## config.mk

```make
export PLATFORM = asap7
export DESIGN_NAME = id_exe_mem_pipe
export DESIGN_NICKNAME = d
export VERILOG_FILES = /design/src/rtl/id_exe_mem_pipe_pkg.sv /design/src/rtl/id_exe_mem_pipe_alu.sv /design/src/rtl/id_exe_mem_pipe_dmem.sv /design/src/rtl/id_exe_mem_pipe.sv
export SDC_FILE = /design/constraint.sdc
export NUM_CORES = 1
export LEC_CHECK = 0
export ABC_AREA = 0
export BUFFER_PORTS_ARGS = -buffer_cell BUFx2_ASAP7_75t_R
export CAP_MARGIN = 25
export CORE_ASPECT_RATIO = 2
export CORE_MARGIN = 1
export CORE_UTILIZATION = 40
export CORNER = TC
export CTS_CLUSTER_SIZE = 10
export DETAILED_ROUTE_END_ITERATION = 8
export PLACE_DENSITY_LB_ADDON = 0.2
export SYNTH_ARGS = -nofsm -noshare
export SYNTH_HDL_FRONTEND = slang
export SYNTH_SLANG_ARGS = --single-unit
```

## constraint.sdc

```tcl
# times in ps, capacitances in fF
create_clock -name clkwire -period 390 [get_ports clkwire]
set_input_delay 0 -clock clkwire [delete_from_list [all_inputs] [get_ports clkwire]]
set_output_delay 0 -clock clkwire [all_outputs]
set_load 2 [all_outputs]
```

## src/rtl/id_exe_mem_pipe_pkg.sv

```systemverilog
// id_exe_mem_pipe_pkg
//   Shared definitions for the ID/EX/MEM pipeline slice:
//   word widths, instruction field positions, opcode constants
//   and the stage-register structs.
package id_exe_mem_pipe_pkg;

  localparam int DATA_W    = 16;
  localparam int MEM_DEPTH = 16;
  localparam int INSTR_W   = 20;
  localparam int NPC_W     = 8;
  localparam int LINE_W    = 4;
  localparam int IMM_W     = 8;

  // Instruction field LSB positions (fields overlap; meaning depends on opcode)
  localparam int OPC_LSB  = 16;
  localparam int RD_LSB   = 12;
  localparam int RS1_LSB  = 8;
  localparam int RS2_LSB  = 4;
  localparam int IMM_LSB  = 0;
  localparam int LINE_LSB = 0;

  localparam logic [3:0] OP_NOP  = 4'h0;
  localparam logic [3:0] OP_ADD  = 4'h1;
  localparam logic [3:0] OP_SUB  = 4'h2;
  localparam logic [3:0] OP_ADDI = 4'h3;
  localparam logic [3:0] OP_AND  = 4'h4;
  localparam logic [3:0] OP_OR   = 4'h5;
  localparam logic [3:0] OP_XOR  = 4'h6;
  localparam logic [3:0] OP_NOT  = 4'h7;
  localparam logic [3:0] OP_SHL  = 4'h8;
  localparam logic [3:0] OP_SHR  = 4'h9;
  localparam logic [3:0] OP_LD   = 4'hA;
  localparam logic [3:0] OP_ST   = 4'hB;

  // ID/EX register contents
  typedef struct packed {
    logic [3:0]        opcode;
    logic [3:0]        rd;
    logic [DATA_W-1:0] op1;
    logic [DATA_W-1:0] op2;
    logic [IMM_W-1:0]  imm;
    logic [LINE_W-1:0] line;
    logic [NPC_W-1:0]  npc;
  } stage_t;

  // EX/MEM register contents; op2 is carried as store data
  typedef struct packed {
    logic [3:0]        opcode;
    logic [3:0]        rd;
    logic [LINE_W-1:0] line;
    logic [DATA_W-1:0] op2;
    logic [DATA_W-1:0] result;
    logic [NPC_W-1:0]  npc;
  } ex_stage_t;

  // Opcodes that write back an ALU result
  function automatic logic is_alu_op(input logic [3:0] op);
    return (op >= OP_ADD) && (op <= OP_SHR);
  endfunction

endpackage

```

## src/rtl/id_exe_mem_pipe_alu.sv

```systemverilog
// pipe_alu
//   Combinational ALU for the EX stage.
//   opcode_i : 4-bit opcode
//   op1_i    : R[rs1]
//   op2_i    : R[rs2]
//   imm_i    : 8-bit immediate (ADDI operand, shift amount in [3:0])
//   result_o : result, 0 for LD/ST/NOP and undefined opcodes
module pipe_alu
  import id_exe_mem_pipe_pkg::*;
(
  input  logic [3:0]        opcode_i,
  input  logic [DATA_W-1:0] op1_i,
  input  logic [DATA_W-1:0] op2_i,
  input  logic [IMM_W-1:0]  imm_i,
  output logic [DATA_W-1:0] result_o
);

  always_comb begin
    result_o = '0;
    case (opcode_i)
      OP_ADD:  result_o = op1_i + op2_i;
      OP_SUB:  result_o = op1_i - op2_i;
      OP_ADDI: result_o = op1_i + {{(DATA_W-IMM_W){1'b0}}, imm_i};
      OP_AND:  result_o = op1_i & op2_i;
      OP_OR:   result_o = op1_i | op2_i;
      OP_XOR:  result_o = op1_i ^ op2_i;
      OP_NOT:  result_o = ~op1_i;
      OP_SHL:  result_o = op1_i << imm_i[3:0];
      OP_SHR:  result_o = op1_i >> imm_i[3:0];
      default: result_o = '0;
    endcase
  end

endmodule

```

## src/rtl/id_exe_mem_pipe_dmem.sv

```systemverilog
// pipe_dmem
//   Data memory: synchronous write, synchronous clear, combinational read.
//   clk_i, rst_i : clock, synchronous active-high clear of every word
//   we_i, waddr_i, wdata_i : write port
//   raddr_i, rdata_o       : asynchronous read port (pre-edge contents)
module pipe_dmem #(
  parameter int DATA_W    = 16,
  parameter int MEM_DEPTH = 16,
  parameter int ADDR_W    = $clog2(MEM_DEPTH)
) (
  input  logic              clk_i,
  input  logic              rst_i,
  input  logic              we_i,
  input  logic [ADDR_W-1:0] waddr_i,
  input  logic [DATA_W-1:0] wdata_i,
  input  logic [ADDR_W-1:0] raddr_i,
  output logic [DATA_W-1:0] rdata_o
);

  logic [DATA_W-1:0] mem_q [MEM_DEPTH];

  always_ff @(posedge clk_i) begin
    if (rst_i) begin
      for (int i = 0; i < MEM_DEPTH; i++) begin
        mem_q[i] <= '0;
      end
    end else if (we_i) begin
      mem_q[waddr_i] <= wdata_i;
    end
  end

  assign rdata_o = mem_q[raddr_i];

endmodule

```

## src/rtl/id_exe_mem_pipe.sv

```systemverilog
// id_exe_mem_pipe
//   ID -> EX -> MEM slice of the core. Operands are read from the external
//   register file values at the ID edge; write-back request leaves MEM.
//   clkwire, reset          : clock, synchronous active-high reset
//   regwire1..regwire8      : R0..R7
//   current_instruction     : instruction entering ID
//   npc_in                  : next-PC travelling with the instruction
//   ex_alu_output, ex_npc   : EX-stage observation
//   mem_npc                 : MEM-stage NPC
//   wb_valid/wb_reg/wb_data : write-back request
module id_exe_mem_pipe
  import id_exe_mem_pipe_pkg::*;
(
  input  logic               clkwire,
  input  logic               reset,
  input  logic [DATA_W-1:0]  regwire1,
  input  logic [DATA_W-1:0]  regwire2,
  input  logic [DATA_W-1:0]  regwire3,
  input  logic [DATA_W-1:0]  regwire4,
  input  logic [DATA_W-1:0]  regwire5,
  input  logic [DATA_W-1:0]  regwire6,
  input  logic [DATA_W-1:0]  regwire7,
  input  logic [DATA_W-1:0]  regwire8,
  input  logic [INSTR_W-1:0] current_instruction,
  input  logic [NPC_W-1:0]   npc_in,
  output logic [DATA_W-1:0]  ex_alu_output,
  output logic [NPC_W-1:0]   ex_npc,
  output logic [NPC_W-1:0]   mem_npc,
  output logic               wb_valid,
  output logic [3:0]         wb_reg,
  output logic [DATA_W-1:0]  wb_data
);

  logic [DATA_W-1:0] regs [8];
  logic [2:0]        rs1_sel;
  logic [2:0]        rs2_sel;
  logic              unused_rs1_msb;

  stage_t            id_d, id_q;
  ex_stage_t         ex_d, ex_q;
  logic              wb_valid_d, wb_valid_q;
  logic [3:0]        wb_reg_d, wb_reg_q;
  logic [DATA_W-1:0] wb_data_d, wb_data_q;
  logic [NPC_W-1:0]  mem_npc_q;

  logic [DATA_W-1:0] alu_result;
  logic              mem_we;
  logic [DATA_W-1:0] mem_rdata;

  assign regs[0] = regwire1;
  assign regs[1] = regwire2;
  assign regs[2] = regwire3;
  assign regs[3] = regwire4;
  assign regs[4] = regwire5;
  assign regs[5] = regwire6;
  assign regs[6] = regwire7;
  assign regs[7] = regwire8;

  // Only eight registers exist, so index bit 3 is dropped. rs2[3] doubles
  // as imm8[7] and stays live; rs1[3] has no other use.
  assign rs1_sel        = current_instruction[RS1_LSB +: 3];
  assign rs2_sel        = current_instruction[RS2_LSB +: 3];
  assign unused_rs1_msb = current_instruction[RS1_LSB + 3];

  // ID
  always_comb begin
    id_d        = '0;
    id_d.opcode = current_instruction[OPC_LSB +: 4];
    id_d.rd     = current_instruction[RD_LSB +: 4];
    id_d.op1    = regs[rs1_sel];
    id_d.op2    = regs[rs2_sel];
    id_d.imm    = current_instruction[IMM_LSB +: IMM_W];
    id_d.line   = current_instruction[LINE_LSB +: LINE_W];
    id_d.npc    = npc_in;
  end

  // EX
  pipe_alu u_alu (
    .opcode_i (id_q.opcode),
    .op1_i    (id_q.op1),
    .op2_i    (id_q.op2),
    .imm_i    (id_q.imm),
    .result_o (alu_result)
  );

  always_comb begin
    ex_d        = '0;
    ex_d.opcode = id_q.opcode;
    ex_d.rd     = id_q.rd;
    ex_d.line   = id_q.line;
    ex_d.op2    = id_q.op2;
    ex_d.result = alu_result;
    ex_d.npc    = id_q.npc;
  end

  // MEM
  assign mem_we = (ex_q.opcode == OP_ST);

  pipe_dmem #(
    .DATA_W    (DATA_W),
    .MEM_DEPTH (MEM_DEPTH),
    .ADDR_W    (LINE_W)
  ) u_dmem (
    .clk_i   (clkwire),
    .rst_i   (reset),
    .we_i    (mem_we),
    .waddr_i (ex_q.line),
    .wdata_i (ex_q.op2),
    .raddr_i (ex_q.line),
    .rdata_o (mem_rdata)
  );

  // The read is combinational, so an LD one slot behind an ST to the same
  // line already sees the value committed at the previous edge.
  always_comb begin
    wb_valid_d = 1'b0;
    wb_reg_d   = '0;
    wb_data_d  = '0;
    if (is_alu_op(ex_q.opcode)) begin
      wb_valid_d = 1'b1;
      wb_reg_d   = ex_q.rd;
      wb_data_d  = ex_q.result;
    end else if (ex_q.opcode == OP_LD) begin
      wb_valid_d = 1'b1;
      wb_reg_d   = ex_q.rd;
      wb_data_d  = mem_rdata;
    end
  end

  always_ff @(posedge clkwire) begin
    if (reset) begin
      id_q       <= '0;
      ex_q       <= '0;
      wb_valid_q <= 1'b0;
      wb_reg_q   <= '0;
      wb_data_q  <= '0;
      mem_npc_q  <= '0;
    end else begin
      id_q       <= id_d;
      ex_q       <= ex_d;
      wb_valid_q <= wb_valid_d;
      wb_reg_q   <= wb_reg_d;
      wb_data_q  <= wb_data_d;
      mem_npc_q  <= ex_q.npc;
    end
  end

  assign ex_alu_output = ex_q.result;
  assign ex_npc        = ex_q.npc;
  assign mem_npc       = mem_npc_q;
  assign wb_valid      = wb_valid_q;
  assign wb_reg        = wb_reg_q;
  assign wb_data       = wb_data_q;

endmodule

```

## asap7_excerpts/config.mk

```make
# From asap7/config.mk (excerpt)
# The design's config.mk overrides what is set with ?=.
export DONT_USE_CELLS          = *x1p*_ASAP7* *xp*_ASAP7*
export DONT_USE_CELLS          += SDF* ICG*
export IO_PLACER_H             ?= M4
export IO_PLACER_V             ?= M5
export PLACE_DENSITY ?= 0.60
export MIN_ROUTING_LAYER       ?= M2
export MIN_CLK_ROUTING_LAYER   ?= M4
export MAX_ROUTING_LAYER       ?= M7
```

## asap7_excerpts/tech.lef

```lef
# From asap7/lef/asap7_tech_1x_201209.lef (excerpt)
LAYER M2
  TYPE ROUTING ;
  DIRECTION HORIZONTAL ;
  WIDTH 0.018 ;
  PITCH 0.045 0.036 ;
END M2
LAYER M3
  TYPE ROUTING ;
  DIRECTION VERTICAL ;
  PITCH 0.036 ;
  WIDTH 0.018 ;
END M3
LAYER M4
  TYPE ROUTING ;
  DIRECTION HORIZONTAL ;
  PITCH 0.048 ;
  WIDTH 0.024 ;
END M4
LAYER M5
  TYPE ROUTING ;
  DIRECTION VERTICAL ;
  PITCH 0.048 ;
  WIDTH 0.024 ;
END M5
LAYER M6
  TYPE ROUTING ;
  DIRECTION HORIZONTAL ;
  PITCH 0.064 ;
  WIDTH 0.032 ;
END M6
LAYER M7
  TYPE ROUTING ;
  DIRECTION VERTICAL ;
  PITCH 0.064 ;
  WIDTH 0.032 ;
  TYPE ROUTING ;
  DIRECTION VERTICAL ;
END M7
# From asap7/lef/asap7sc7p5t_28_R_1x_220121a.lef (excerpt)
SITE asap7sc7p5t
  CLASS CORE ;
  SIZE 0.054 BY 0.270 ;
END asap7sc7p5t
```

## asap7_excerpts/setRC.tcl

```tcl
# From asap7/setRC.tcl (excerpt)
# Resistance in kohm and capacitance in fF, per um of wire. Final timing uses extracted values instead.
set_layer_rc -layer M2 -resistance 4.62311E-02 -capacitance 1.84542E-01
set_layer_rc -layer M3 -resistance 3.63251E-02 -capacitance 1.53955E-01
set_layer_rc -layer M4 -resistance 2.03083E-02 -capacitance 1.89434E-01
set_layer_rc -layer M5 -resistance 1.93005E-02 -capacitance 1.71593E-01
set_layer_rc -layer M6 -resistance 1.18619E-02 -capacitance 1.76146E-01
set_layer_rc -layer M7 -resistance 1.25311E-02 -capacitance 1.47030E-01
set_wire_rc -signal -resistance 3.23151E-02 -capacitance 1.73323E-01
set_wire_rc -clock -resistance 5.13971E-02 -capacitance 1.44549E-01
```

## asap7_excerpts/cells.lib

```liberty
/* An excerpt, not the whole library; the values are those that the flow read. It holds, for a
   selection of cell families, the type with the most total area after synthesis of the first run.
   It also covers part of the worst setup path after layout of the first run. Some of that path's
   arcs have their delay table, in full. Where several tables fit an arc's edges, the slowest sets
   its delay; tables that set no delay on this path are left out. All files have the units and
   conditions of the first. Other cells, attributes and tables are omitted. */
/* asap7/lib/NLDM/asap7sc7p5t_AO_RVT_TT_nldm_211120.lib.gz */
library (asap7sc7p5t_AO_RVT_TT_nldm_211120) {
  delay_model : table_lookup;
  capacitive_load_unit (1,ff);
  leakage_power_unit : "1pW";
  time_unit : "1ps";
  voltage_unit : "1V";
  nom_temperature : 25;
  nom_voltage : 0.7;
  operating_conditions (PVT_0P7V_25C) {
    process : 1;
    temperature : 25;
    voltage : 0.7;
  }
  lu_table_template (delay_template_7x7_x1) {
    variable_1 : input_net_transition;
    variable_2 : total_output_net_capacitance;
  }
  cell (AO221x2_ASAP7_75t_R) {
    area : 0.16038;
    pin (Y) {
      direction : output;
      function : "(A1 * A2) + (B1 * B2) + (C)";
      timing () {
        related_pin : "B1";
        timing_sense : positive_unate;
        timing_type : combinational;
        when : "(A1 * !A2 * B2 * !C)";
        cell_fall (delay_template_7x7_x1) {
          index_1 ("5, 10, 20, 40, 80, 160, 320");
          index_2 ("1.44, 2.88, 5.76, 11.52, 23.04, 46.08, 92.16");
          values ( \
            "33.5227, 37.6658, 44.2565, 55.2939, 75.0325, 112.86, 187.798", \
            "34.7645, 38.9003, 45.4955, 56.5305, 76.2613, 114.067, 189.028", \
            "37.4379, 41.5755, 48.1916, 59.2267, 78.9691, 116.782, 191.739", \
            "43.5168, 47.6555, 54.0085, 64.928, 84.6621, 122.787, 197.727", \
            "53.3889, 57.6533, 64.4075, 75.5552, 95.2944, 133.089, 208.023", \
            "67.099, 71.6167, 78.5648, 89.935, 109.906, 147.67, 222.693", \
            "85.076, 90.1416, 97.6698, 109.404, 129.554, 167.573, 242.875" \
          );
        }
      }
    }
    pin (A1) {
      direction : input;
      capacitance : 0.47135;
    }
    pin (A2) {
      direction : input;
      capacitance : 0.437134;
    }
    pin (B1) {
      direction : input;
      capacitance : 0.517559;
    }
    pin (B2) {
      direction : input;
      capacitance : 0.484716;
    }
    pin (C) {
      direction : input;
      capacitance : 0.481283;
    }
  }
}
/* asap7/lib/NLDM/asap7sc7p5t_OA_RVT_TT_nldm_211120.lib.gz */
library (asap7sc7p5t_OA_RVT_TT_nldm_211120) {
  cell (OAI21x1_ASAP7_75t_R) {
    area : 0.11664;
    leakage_power () {
      value : 140.085;
    }
    pin (Y) {
      direction : output;
      function : "(!A1 * !A2) + (!B)";
    }
    pin (A1) {
      direction : input;
      capacitance : 1.1124;
    }
    pin (A2) {
      direction : input;
      capacitance : 0.952497;
    }
    pin (B) {
      direction : input;
      capacitance : 1.25069;
    }
  }
}
/* asap7/lib/NLDM/asap7sc7p5t_SEQ_RVT_TT_nldm_220123.lib */
library (asap7sc7p5t_SEQ_RVT_TT_nldm_220123) {
  lu_table_template (delay_template_7x7) {
    variable_1 : input_net_transition;
    variable_2 : total_output_net_capacitance;
  }
  cell (DFFHQNx1_ASAP7_75t_R) {
    area : 0.2916;
    leakage_power () {
      value : 229.737;
    }
    pin (QN) {
      direction : output;
      function : "IQN";
      timing () {
        related_pin : "CLK";
        timing_sense : non_unate;
        timing_type : rising_edge;
        cell_rise (delay_template_7x7) {
          index_1 ("5, 10, 20, 40, 80, 160, 320");
          index_2 ("0.72, 1.44, 2.88, 5.76, 11.52, 23.04, 46.08");
          values ( \
            "46.8856, 51.7585, 59.6949, 73.0025, 96.6372, 142.289, 233.065", \
            "48.6113, 53.4897, 61.4278, 74.7336, 98.3684, 144.016, 234.801", \
            "51.8696, 56.7494, 64.6866, 77.9935, 101.628, 147.28, 238.056", \
            "57.2704, 62.1524, 70.0953, 83.3979, 107.046, 152.682, 243.462", \
            "64.7174, 69.5804, 77.5282, 90.8352, 114.478, 160.117, 250.894", \
            "74.8327, 79.7006, 87.6505, 100.964, 124.6, 170.263, 261.046", \
            "88.0252, 92.9301, 100.866, 114.184, 137.832, 183.475, 274.383" \
          );
        }
      }
    }
    pin (CLK) {
      direction : input;
      capacitance : 0.474736;
    }
    pin (D) {
      direction : input;
      capacitance : 0.558822;
    }
    ff (IQN,IQNN) {
      clocked_on : "CLK";
      next_state : "!D";
    }
  }
}
/* asap7/lib/NLDM/asap7sc7p5t_SIMPLE_RVT_TT_nldm_211120.lib.gz */
library (asap7sc7p5t_SIMPLE_RVT_TT_nldm_211120) {
  lu_table_template (delay_template_7x7_x1) {
    variable_1 : input_net_transition;
    variable_2 : total_output_net_capacitance;
  }
  cell (OR3x1_ASAP7_75t_R) {
    area : 0.08748;
    leakage_power () {
      value : 98.7865;
    }
    pin (Y) {
      direction : output;
      function : "(A) + (B) + (C)";
    }
    pin (A) {
      direction : input;
      capacitance : 0.591509;
    }
    pin (B) {
      direction : input;
      capacitance : 0.553062;
    }
    pin (C) {
      direction : input;
      capacitance : 0.553348;
    }
  }
  cell (OR4x1_ASAP7_75t_R) {
    area : 0.10206;
    pin (Y) {
      direction : output;
      function : "(A) + (B) + (C) + (D)";
      timing () {
        related_pin : "B";
        timing_sense : positive_unate;
        timing_type : combinational;
        cell_fall (delay_template_7x7_x1) {
          index_1 ("5, 10, 20, 40, 80, 160, 320");
          index_2 ("0.72, 1.44, 2.88, 5.76, 11.52, 23.04, 46.08");
          values ( \
            "34.338, 38.4063, 45.0185, 56.0514, 75.7499, 113.464, 188.187", \
            "35.3552, 39.434, 46.0291, 57.0658, 76.7878, 114.492, 189.221", \
            "37.5363, 41.6042, 48.1986, 59.2439, 78.9521, 116.69, 191.4", \
            "42.1769, 46.2311, 52.866, 63.899, 83.5631, 121.275, 196.013", \
            "49.3899, 53.6617, 60.4896, 71.8317, 91.7006, 129.451, 204.191", \
            "60.6361, 65.0833, 72.185, 83.6649, 103.801, 142.077, 216.887", \
            "78.3083, 83.2131, 90.7215, 102.581, 122.955, 161.18, 236.412" \
          );
        }
      }
    }
    pin (A) {
      direction : input;
      capacitance : 0.596175;
    }
    pin (B) {
      direction : input;
      capacitance : 0.551855;
    }
    pin (C) {
      direction : input;
      capacitance : 0.547777;
    }
    pin (D) {
      direction : input;
      capacitance : 0.567232;
    }
  }
}
```

# [Cells and area after synthesis of the first run, for the excerpt's cell types]
[synth_cell_usage] cell_type="DFFHQNx1" n=393 area_um2=114.599
[synth_cell_usage] cell_type="OR3x1" n=397 area_um2=34.730
[synth_cell_usage] cell_type="OAI21x1" n=273 area_um2=31.843
[synth_cell_usage] cell_type="OR4x1" n=22 area_um2=2.245
[synth_cell_usage] cell_type="AO221x2" n=3 area_um2=0.481
[synth_cell_usage] cell_type="types not in the excerpt (42)" n=1845 area_um2=164.142
[synth_cell_usage] cell_type="total" n=2933 area_um2=348.039

# [Cell delays on the worst setup path of the routed design of the first run]
# Loads are pin plus wire capacitance. Wire resistance can move a delay away from a plain table lookup.
[layout_path_start] kind="register to register" launch_clk_at_ps=97.1
[layout_arcs] cell_type="DFFHQNx1" pins="CLK->QN" edges="rise->rise" input_wire_delay_ps=0.0 input_transition_ps=10.9 load_fF=4.69 arc_delay_ps=69.9
[layout_arcs] cell_type="NAND2x2" pins="B->Y" edges="rise->fall" input_wire_delay_ps=0.4 input_transition_ps=54.1 load_fF=5.09 arc_delay_ps=23.8
[layout_arcs] cell_type="BUFx6f" pins="A->Y" edges="fall->fall" input_wire_delay_ps=0.4 input_transition_ps=30.3 load_fF=3.19 arc_delay_ps=24.6
[layout_arcs] cell_type="OR4x1" pins="D->Y" edges="fall->fall" input_wire_delay_ps=0.1 input_transition_ps=8.9 load_fF=0.65 arc_delay_ps=37.1
[layout_arcs] cell_type="OA222x2" pins="B1->Y" edges="fall->fall" input_wire_delay_ps=0.0 input_transition_ps=13.7 load_fF=1.44 arc_delay_ps=32.5
[layout_arcs] cell_type="AO221x2" pins="B1->Y" edges="fall->fall" input_wire_delay_ps=0.1 input_transition_ps=13.5 load_fF=2.17 arc_delay_ps=37.7
[layout_arcs] cell_type="OR4x1" pins="B->Y" edges="fall->fall" input_wire_delay_ps=0.2 input_transition_ps=17.3 load_fF=1.11 arc_delay_ps=39.1
[layout_arcs] cell_type="OA221x2" pins="B1->Y" edges="fall->fall" input_wire_delay_ps=0.1 input_transition_ps=16.8 load_fF=2.16 arc_delay_ps=36.2
[layout_arcs] cell_type="OR5x1" pins="D->Y" edges="fall->fall" input_wire_delay_ps=0.5 input_transition_ps=16.6 load_fF=1.78 arc_delay_ps=53.3
[layout_arcs] cell_type="AND3x1" pins="A->Y" edges="fall->fall" input_wire_delay_ps=0.1 input_transition_ps=24.4 load_fF=0.57 arc_delay_ps=19.4
[layout_arcs] cell_type="AO221x2" pins="C->Y" edges="fall->fall" input_wire_delay_ps=0.1 input_transition_ps=7.8 load_fF=0.59 arc_delay_ps=34.2
[layout_path_end] arrival_ps=506.9 required_time_ps=480.5 slack_ps=-26.3

==> flow_summary.json, run 1 <==
{
  "route.layer.m2.wl_um": 3700,
  "drc": 0,
  "slowest_delay_ps": 70,
  "max_clock_freq_mhz": 2400,
  "relSlewSlack_pct": -35.5,
  "synth_nets": 3092,
  "wl_m4_um": 859,
  "tightest_slew_ps": 433,
  "ys_warn_count": 1,
  "min_path_type": "in2reg",
  "grt_usage_pct": 11.4,
  "setup_viol": 9,
  "run_status": "complete, but fails checks",
  "cap_violations": 0,
  "r2r_cells": 10,
  "place_congestion": 0.606,
  "antenna_left": 0,
  "core_area_um2": 864,
  "yosysUniqueCellTypes": 47,
  "regMostFlops": "u_dmem.mem_q",
  "vdd_drop_max_uv": 4140,
  "dieHeight_um": 43.7,
  "cp.arrival_ps": 507,
  "postSynthAreaPerCell_um2": 0.119,
  "dieWidth_um": 22.9,
  "cp_slowest_cell": "DFFHQNx1",
  "finalWirelength_um": 9790,
  "viasPerCell": 7.55,
  "m3_length_um": 5010,
  "crit_chain": "NAND2x2, BUFx6f, OR4x1, OA222x2, AO221x2, OR4x1, OA221x2, OR5x1, AND3x1, AO221x2",
  "place_hpwl_um": 6590,
  "end_kind": "register",
  "synth.top_cell.area_share_pct": 32.9,
  "cp-start-kind": "register",
  "antenna_cells": 0,
  "cts.sinks": 393,
  "nFillCells": 4329,
  "overflow": 0,
  "synthArstFlopShare_pct": 0,
  "yosys_most_used_dff": "DFFHQNx1",
  "start_util_pct": 40.3,
  "finalClockSkew_ps": 11.8,
  "wire_per_inst_um": 2.54,
  "rsz0062_at_grt": "true",
  "ios": 211,
  "cts.clk_slew.worst_paths_ps": 11,
  "fin_crit_ps": 416,
  "crit_fanout": 5,
  "cts_max_level": 2,
  "required_ps": 481,
  "reg2reg_to": "ex_alu_output[15]",
  "drive_above_1_share_pct": 42.6,
  "largest_reg_flops": 256,
  "cts_tree": "done",
  "hold_start": "current_instruction[7]",
  "fin_nets": 3677,
  "synth_area_um2": 348,
  "worstSetupPathType": "reg2reg",
  "insertion_delay_ps": 100,
  "yosysMostFrequentCell": "OR3x1",
  "r2r_start": "ex_d[50]",
  "num_vias": 29000,
  "hold_end": "id_q[19]",
  "cts-buffers-inserted": 45,
  "first_pass_iters": 6,
  "design.die.area_um2": 999,
  "clockBufferDepth": 3,
  "hold_viol": 0,
  "yosys_register_bits": 393,
  "power_density_nw_per_um2": 7740,
  "io_buffers": 209,
  "grt_first_pass_wirelength_um": 14500,
  "hold_depth": 7,
  "tns_ps": -187,
  "grt_start_max_net_pins": 127,
  "yosysSeqAreaShare_pct": 32.9,
  "grt_pass1_vias": 25900,
  "dr.first_iter.drc_count": 827,
  "finalCritPeriodShare_pct": 107,
  "yosys-top-cells-area": "DFFHQNx1 (33%), OR3x1 (10%), OAI21x1 (9.1%)",
  "slew_violations": 108,
  "yosys.area.top_type": "DFFHQNx1",
  "area_delta_synth_final_pct": 19.9,
  "r2r_slack_ps": -26,
  "power.leakage_nw": 399,
  "root_buffer": "BUFx8",
  "violations": "slew limit, setup timing",
  "fin_ws_ps": -26.3,
  "place_ws_ps": -27.8,
  "rows": 154,
  "synth_cells": 2933,
  "synthTopCellsByCount": "OR3x1 (397), DFFHQNx1 (393), BUFx2 (292)"
}
layer usage:
layer	vias up	global-route usage [%]	share of wire, %
M1	11200	-	-
M2	15900	26.3	38
M3	1725	24.7	51
M4	180	2.33	8.8
M5	0	1.68	2.2
M6	0	0	0
M7	-	0	0
how the worst max path moves through the flow:
stage | startpoint | slack, ps | to | cells after the start
2_1_floorplan | ex_d[51] | -35 | ex_alu_output[10] | 13
3_3_place_gp | ex_d[24] | -26 | ex_alu_output[8] | 13
3_5_place_dp | ex_d[51] | -28 | ex_alu_output[10] | 11
4_1_cts | ex_d[50] | -22 | ex_alu_output[15] | 10
5_1_grt | ex_d[24] | -35 | ex_alu_output[15] | 11
6_report | ex_d[50] | -26 | ex_alu_output[15] | 10
critical path: cells and delay by family (launching register included):
family / cells / cell delay [ps]
buffers and inverters: 1 / 25
DFF: 1 / 70
AOI/OAI and AO/OA: 4 / 141
and+or+nand+nor: 5 / 173
through the flow:
stage	utilization [%]	std cells	total power, mW	hold slack [ps]	cell area, um^2
3_3_place_gp	42.4	3318	1.84	22.5	366
3_5_place_dp	42.4	3318	1.85	22.7	366
2_1_floorplan	-	2933	1.71	6.05	348
6_report	48.3	3846	3.23	6.96	417
4_1_cts	48.2	3841	3.23	0.0602	417
5_1_grt	48.3	3846	3.31	2.36	417
cells by family (layout without fill, tap and decap cells):
kind of cell | Yosys count | after routing | share of synthesized area, %
AOI/OAI and AO/OA | 851 | 851 | 27.8
and+or+nand+nor | 1104 | 1104 | 28.3
adders and majority gates | 16 | 16 | 0.624
DFF | 393 | 393 | 32.9
xor gates and xnor gates | 14 | 14 | 0.649
buffers and inverters | 555 | 1160 | 9.71
power breakdown:
part	switching, mW	internal [mW]
clock network	0.510	0.799
logic	0.306	0.337
registers	0.0469	1.23
layout make-up:
| type | instances | area [um^2] | area share [%] |
|---|---|---|---|
| clock buffers | 64 | 15.1 | 3.62 |
| well taps | 308 | 8.98 | 2.15 |
| flip-flops and latches | 393 | 115 | 27.5 |
| repair buffers | 842 | 66.7 | 16.0 |
| clock inverters | 3 | 1.05 | 0.252 |
| inverters | 251 | 11.0 | 2.64 |
| multi-input cells | 1985 | 200 | 47.9 |
timing repair:
| item | in CTS | in global routing |
|---|---|---|
| hold endpoints to repair | 118 | 0 |
| cloned | 0 | 0 |
| hold buffers | 437 | 0 |
| gates resized for setup | 13 | 4 |
| endpoints found under the setup margin | 10 | 12 |
| setup buffers | 19 | 5 |
| pin swaps | 14 | 9 |
layout by cell type, fill, tap and decap left out, types with 4 or more instances in the layout:
master | netlist | final
BUFx16f | 0 | 40
OAI21x1 | 273 | 273
AO221x1 | 13 | 13
MAJx2 | 15 | 15
INVx1 | 251 | 247
XNOR2x2 | 11 | 11
OA21x2 | 62 | 62
INVx2 | 0 | 4
OA211x2 | 259 | 259
OR5x1 | 5 | 5
AND5x1 | 9 | 9
BUFx3 | 5 | 157
OA222x2 | 4 | 4
AO21x1 | 145 | 144
BUFx8 | 0 | 6
AOI22x1 | 6 | 6
AOI211x1 | 6 | 6
AO22x1 | 6 | 6
DFFHQNx1 | 393 | 391
BUFx6f | 5 | 38
AND2x2 | 147 | 145
AO32x1 | 6 | 6
OR2x2 | 61 | 61
OR3x1 | 397 | 396
AND4x1 | 14 | 14
NAND3x1 | 4 | 4
BUFx2 | 292 | 662
AND4x2 | 7 | 7
NAND2x1 | 259 | 257
NAND2x2 | 2 | 4
AND3x1 | 54 | 54
NOR2x1 | 119 | 119
AOI21x1 | 54 | 54
OR4x1 | 22 | 22
(Power assumes the default switching activity.)
==> run 2: changes to the inputs <==
CORE_ASPECT_RATIO = not set   (was 2)
==> run 2 against run 1 <==
Effect of this change: worst hold slack lost 3.1 ps; setup slack lost 6.6 ps; maximum frequency shrank 1.6%; the run still ends with slew limit, setup timing unresolved; via count grew 1.3%; first-iteration DRC count shrank 17%; non-clock buffer count shrank 5; register-to-register slack lost 7 ps; clock power shrank 3%; sequential share of layout area grew 0.20 points; critical path type unchanged; total power shrank 1.2%.
==> flow_summary.json, run 2 (same netlist as run 1, synthesis figures left out) <==
{
  "path_delay_family": "simple AND/OR/NAND/NOR gates",
  "cp-start-kind": "register",
  "finalWirelength_um": 10100,
  "clockBufferDepth": 3,
  "dieWidth_um": 31.5,
  "cap_violations": 0,
  "reg2reg_to": "ex_alu_output[15]",
  "required_ps": 478,
  "cts.sinks": 393,
  "slew_violations": 34,
  "cp_slowest_cell": "DFFHQNx2",
  "grt_first_pass_wirelength_um": 15000,
  "fin_ws_ps": -33.0,
  "area_delta_synth_final_pct": 19.0,
  "insertion_delay_ps": 101,
  "core_area_um2": 858,
  "rows": 108,
  "relSlewSlack_pct": -9.23,
  "tightest_slew_ps": 350,
  "place_hpwl_um": 6920,
  "root_buffer": "BUFx8",
  "antenna_left": 0,
  "nFillCells": 4345,
  "cts.clk_slew.worst_paths_ps": 14,
  "r2r_cells": 10,
  "vdd_drop_max_uv": 3320,
  "min_path_type": "in2reg",
  "num_vias": 29400,
  "hold_viol": 0,
  "hold_start": "current_instruction[15]",
  "crit_chain": "BUFx3, BUFx6f, OR4x1, OA222x2, AO221x2, OR4x1, OA221x2, OR5x1, AND3x1, AO221x2",
  "cts-buffers-inserted": 45,
  "crit_fanout": 7,
  "multi_input_area_um2": 200,
  "drive_above_1_share_pct": 42.3,
  "io_buffers": 209,
  "first_pass_iters": 6,
  "power_density_nw_per_um2": 7700,
  "max_clock_freq_mhz": 2360,
  "dr.first_iter.drc_count": 688,
  "fin_hold_ws_ps": 3.87,
  "drc": 0,
  "worstSetupPathDepth": 10,
  "grt_usage_pct": 11.9,
  "crit_start": "ex_d[49]",
  "cp.arrival_ps": 511,
  "hold_end": "ex_d[47]",
  "antenna_cells": 0,
  "fin_crit_ps": 423,
  "ios": 211,
  "finalCritPeriodShare_pct": 108,
  "seqCellArea_um2": 115,
  "place_congestion": 0.628,
  "r2r_start": "ex_d[49]",
  "power.leakage_nw": 396,
  "design.die.area_um2": 992,
  "timing.critical_path.buf_inv": 2,
  "r2r_slack_ps": -33,
  "grt_start_max_net_pins": 135,
  "start_util_pct": 40.6,
  "largest_reg_flops": 256,
  "regMostFlops": "u_dmem.mem_q",
  "finalPower_mw": 3.19,
  "cts_tree": "done",
  "run_status": "complete, but fails checks",
  "final_common_cell": "BUFx2",
  "setup_viol": 13,
  "dieHeight_um": 31.5,
  "grt_pass1_vias": 27100,
  "end_kind": "register",
  "final_cell_mix": "BUFx2 (656), OR3x1 (395), DFFHQNx1 (390)",
  "violations": "slew limit, setup timing",
  "hold_depth": 7,
  "overflow": 0,
  "viasPerCell": 7.76,
  "finalClockSkew_ps": 10.4,
  "rsz0062_at_grt": "true",
  "cts_max_level": 2,
  "worstSetupPathType": "reg2reg",
  "wire_per_inst_um": 2.67,
  "fin_nets": 3672,
  "slowest_delay_ps": 76
}
[run 2: what timing repair did]
item | 4_1_cts | 5_1_grt
pin swaps | 11 | 4
setup buffers | 8 | 2
endpoints found under the setup margin | 11 | 14
hold endpoints to repair | 88 | 0
gates resized for setup | 4 | 3
hold buffers | 443 | 0
[run 2: area by class of cell]
class,count,share of cell area (%)
clock buffers,52,3.43
clock inverters,3,0.253
inverters,251,2.66
multi-input cells,1985,48.2
flip-flops and latches,393,27.7
well taps,271,1.91
repair buffers,837,15.9
[run 2: power by group]
| part | internal [mW] | switching, mW | leakage (nW) |
|---|---|---|---|
| logic | 0.330 | 0.308 | 286 |
| registers | 1.23 | 0.0484 | 86.9 |
| clock network | 0.770 | 0.504 | 23.1 |
| total | 2.33 | 0.860 | 396 |
[run 2: through the flow]
step                setup slack, ps  utilization, %  instances  setup TNS [ps]  area [um^2]
floorplan                     -35.1               -       2933            -154          348
global placement              -32.8            42.6       3285            -216          366
detailed placement            -36.9            42.6       3285            -255          366
CTS                           -28.6            48.3       3791            -190          414
global route                  -41.0            48.3       3792            -353          414
finish                        -33.0            48.3       3792            -250          414
[run 2: worst max-delay path by stage]
stage                              endpoint  slack, ps
after floorplan           ex_alu_output[10]        -35
after global placement    ex_alu_output[10]        -33
after detailed placement  ex_alu_output[12]        -37
after CTS                 ex_alu_output[15]        -29
after global routing      ex_alu_output[14]        -41
final                     ex_alu_output[15]        -33
[run 2: metal layers]
| layer | wire (um) | global-route usage (%) | vias up |
|---|---|---|---|
| M4 | 937 | 2.70 | 275 |
| M7 | 6 | 0.0669 | - |
| M3 | 5140 | 25.6 | 1884 |
| M6 | 2 | 0.00623 | 2 |
| M2 | 3670 | 26.2 | 16000 |
| M1 | - | - | 11200 |
| M5 | 357 | 2.77 | 4 |
[run 2: worst reg2reg max path, stage by stage (launching register included)]
cell and delay, ps:
DFFHQNx2 76, BUFx3 30, BUFx6f 18, OR4x1 35, OA222x2 32, AO221x2 38, OR4x1 39, OA221x2 35
OR5x1 53, AND3x1 20, AO221x2 34
==> run 3: changes to the inputs <==
REMOVE_ABC_BUFFERS = 1   (was not set)
TNS_END_PERCENT = 20   (was not set)
clock period = 545 ps   (was 390 ps; I/O delays follow)
==> run 3 against run 2 <==
Effect of this change: the flow now finishes without violations; clock-buffer cell count decreased by 1; design area shrank 2.7%; sequential share of layout area rose by 0.77 points; first-iteration DRC count up 30%; critical path type unchanged; critical endpoint unchanged; largest cell class unchanged; largest power group unchanged.
==> flow_summary.json, run 3 (same netlist as run 1, synthesis figures left out) <==
{
  "tns_ps": 0,
  "area_delta_synth_final_pct": 15.8,
  "min_path_type": "in2reg",
  "run_status": "completed",
  "worstSetupPathDepth": 10,
  "clockPowerShare_pct": 40.7,
  "drc": 0,
  "first_pass_iters": 4,
  "dpl.cell_count": 3149,
  "design.die.area_um2": 992,
  "p_sw_share_pct": 26.9,
  "wire_per_inst_um": 2.64,
  "timing.critical_path.buf_inv": 1,
  "final_cell_mix": "BUFx2 (685), OR3x1 (397), DFFHQNx1 (391)",
  "place_congestion": 0.608,
  "dieWidth_um": 31.5,
  "path_delay_family": "simple AND/OR/NAND/NOR gates",
  "switchingPower_uw": 606,
  "crit_fanout": 19,
  "grt_pass1_vias": 26400,
  "clockBufferDepth": 3,
  "final_common_cell": "BUFx2",
  "rsz0062_at_grt": "false",
  "cp-start-kind": "register",
  "internal_power_mw": 1.64,
  "hold_viol": 0,
  "cts.sinks": 393,
  "num_vias": 29000,
  "cts_max_level": 2,
  "slowest_delay_ps": 82,
  "nFillCells": 4195,
  "pwr-share-seq_pct": 41.0,
  "tightest_slew_ps": 276,
  "start_util_pct": 40.6,
  "cp.arrival_ps": 563,
  "finalClockSkew_ps": 13.3,
  "core_area_um2": 858,
  "power_density_nw_per_um2": 5580,
  "fin_crit_ps": 477,
  "seqCellArea_um2": 115,
  "dr.first_iter.drc_count": 896,
  "io_buffers": 209,
  "insertion_delay_ps": 103,
  "overflow": 0,
  "cp_slowest_cell": "DFFHQNx1",
  "power.leakage_nw": 375,
  "finalCritPeriodShare_pct": 87.5,
  "vdd_drop_max_uv": 2100,
  "layout.cells.non_filler": 3677,
  "ios": 211,
  "fin_nets": 3557,
  "cap_violations": 0,
  "p_comb_share_pct": 18.3,
  "max_clock_freq_mhz": 2100,
  "required_ps": 631,
  "grt_first_pass_wirelength_um": 14500,
  "finalWirelength_um": 9720,
  "place_hpwl_um": 6390,
  "hold_depth": 7,
  "cts.clk_slew.worst_paths_ps": 11,
  "cts-resized-gates": 0,
  "regMostFlops": "u_dmem.mem_q",
  "end_kind": "register",
  "crit_chain": "AND2x4, NAND2x1, BUFx3, AND2x2, OR4x1, AO21x1, OR2x2, OR5x1, AND3x1, AO221x2",
  "cts-buffers-inserted": 45,
  "largest_reg_flops": 256,
  "viasPerCell": 7.90,
  "cts_tree": "done",
  "antenna_cells": 0,
  "root_buffer": "BUFx8",
  "slew_violations": 0,
  "setup_viol": 0,
  "antenna_left": 0,
  "relSlewSlack_pct": 13.7,
  "rows": 108,
  "worstSetupPathType": "reg2reg",
  "grt_usage_pct": 11.4,
  "finalPower_mw": 2.25,
  "drive_above_1_share_pct": 40.2,
  "r2r_cells": 10,
  "multi_input_area_um2": 200,
  "dieHeight_um": 31.5,
  "grt_start_max_net_pins": 97
}
==> run 3: cell types whose count changed in the layout (fill, tap and decap cells not counted), moves of 2 or more <==
cell / before / now
BUFx2: 656 / 685
BUFx6f: 29 / 9
BUFx3: 155 / 30
BUFx16f: 40 / 42
INVx2: 4 / 2
OR3x1: 395 / 397
INVx1: 247 / 249
OR3x2: 2 / 0
==> run 3: layer usage <==
metal	up-vias	GRT usage, %	wire length (um)
M1	11000	-	-
M2	15900	25.3	3590
M3	1904	24.8	4980
M4	242	2.13	831
M5	0	2.70	324
M6	0	0	0
M7	-	0	0
==> run 3: final cells by class <==
cell class	instances	share of cell area [%]
inverter	251	2.73
timing repair buffer	722	13.5
clock inverter	4	0.311
tap	271	1.96
clock buffer	51	3.51
multi-input combinational	1985	49.5
sequential	393	28.4
==> run 3: timing repair <==
action	CTS	global route
hold buffers	473	0
hold endpoints to repair	108	0
setup buffers	0	0
setup endpoints to repair	0	0
==> run 3: metrics by stage <==
step	setup WS [ps]	cell area (um^2)	utilization, %	hold slack, ps
3_5_place_dp	77.3	353	41.2	22.8
4_1_cts	76.2	403	47.0	0.454
6_report	68.0	403	47.0	8.53
2_1_floorplan	-769	325	-	-5.29
5_1_grt	60.1	403	47.0	3.88
3_3_place_gp	80.3	353	41.1	22.8
==> run 3: power groups by stage <==
stage,registers (mW),logic [mW],clock network (mW)
floorplan,0.945,0.238,0
global placement,0.942,0.339,0
detailed placement,0.942,0.343,0
CTS,0.922,0.408,0.923
global route,0.922,0.429,0.954
finish,0.922,0.413,0.915
==> run 3: worst paths after layout <==
check,start,endpoint,slack (ps)
hold reg to reg,ex_q[47],wb_reg[3],39
setup / recovery,ex_d[50],ex_alu_output[15],68
hold / removal,current_instruction[3],id_q[15],9
setup reg to reg,ex_d[50],ex_alu_output[15],68
==> run 3: tightest hold or removal path, delay by kind of cell <==
kind,cells,cell delay [ps]
buffers and inverters,6,102
and+or+nand+nor,1,17
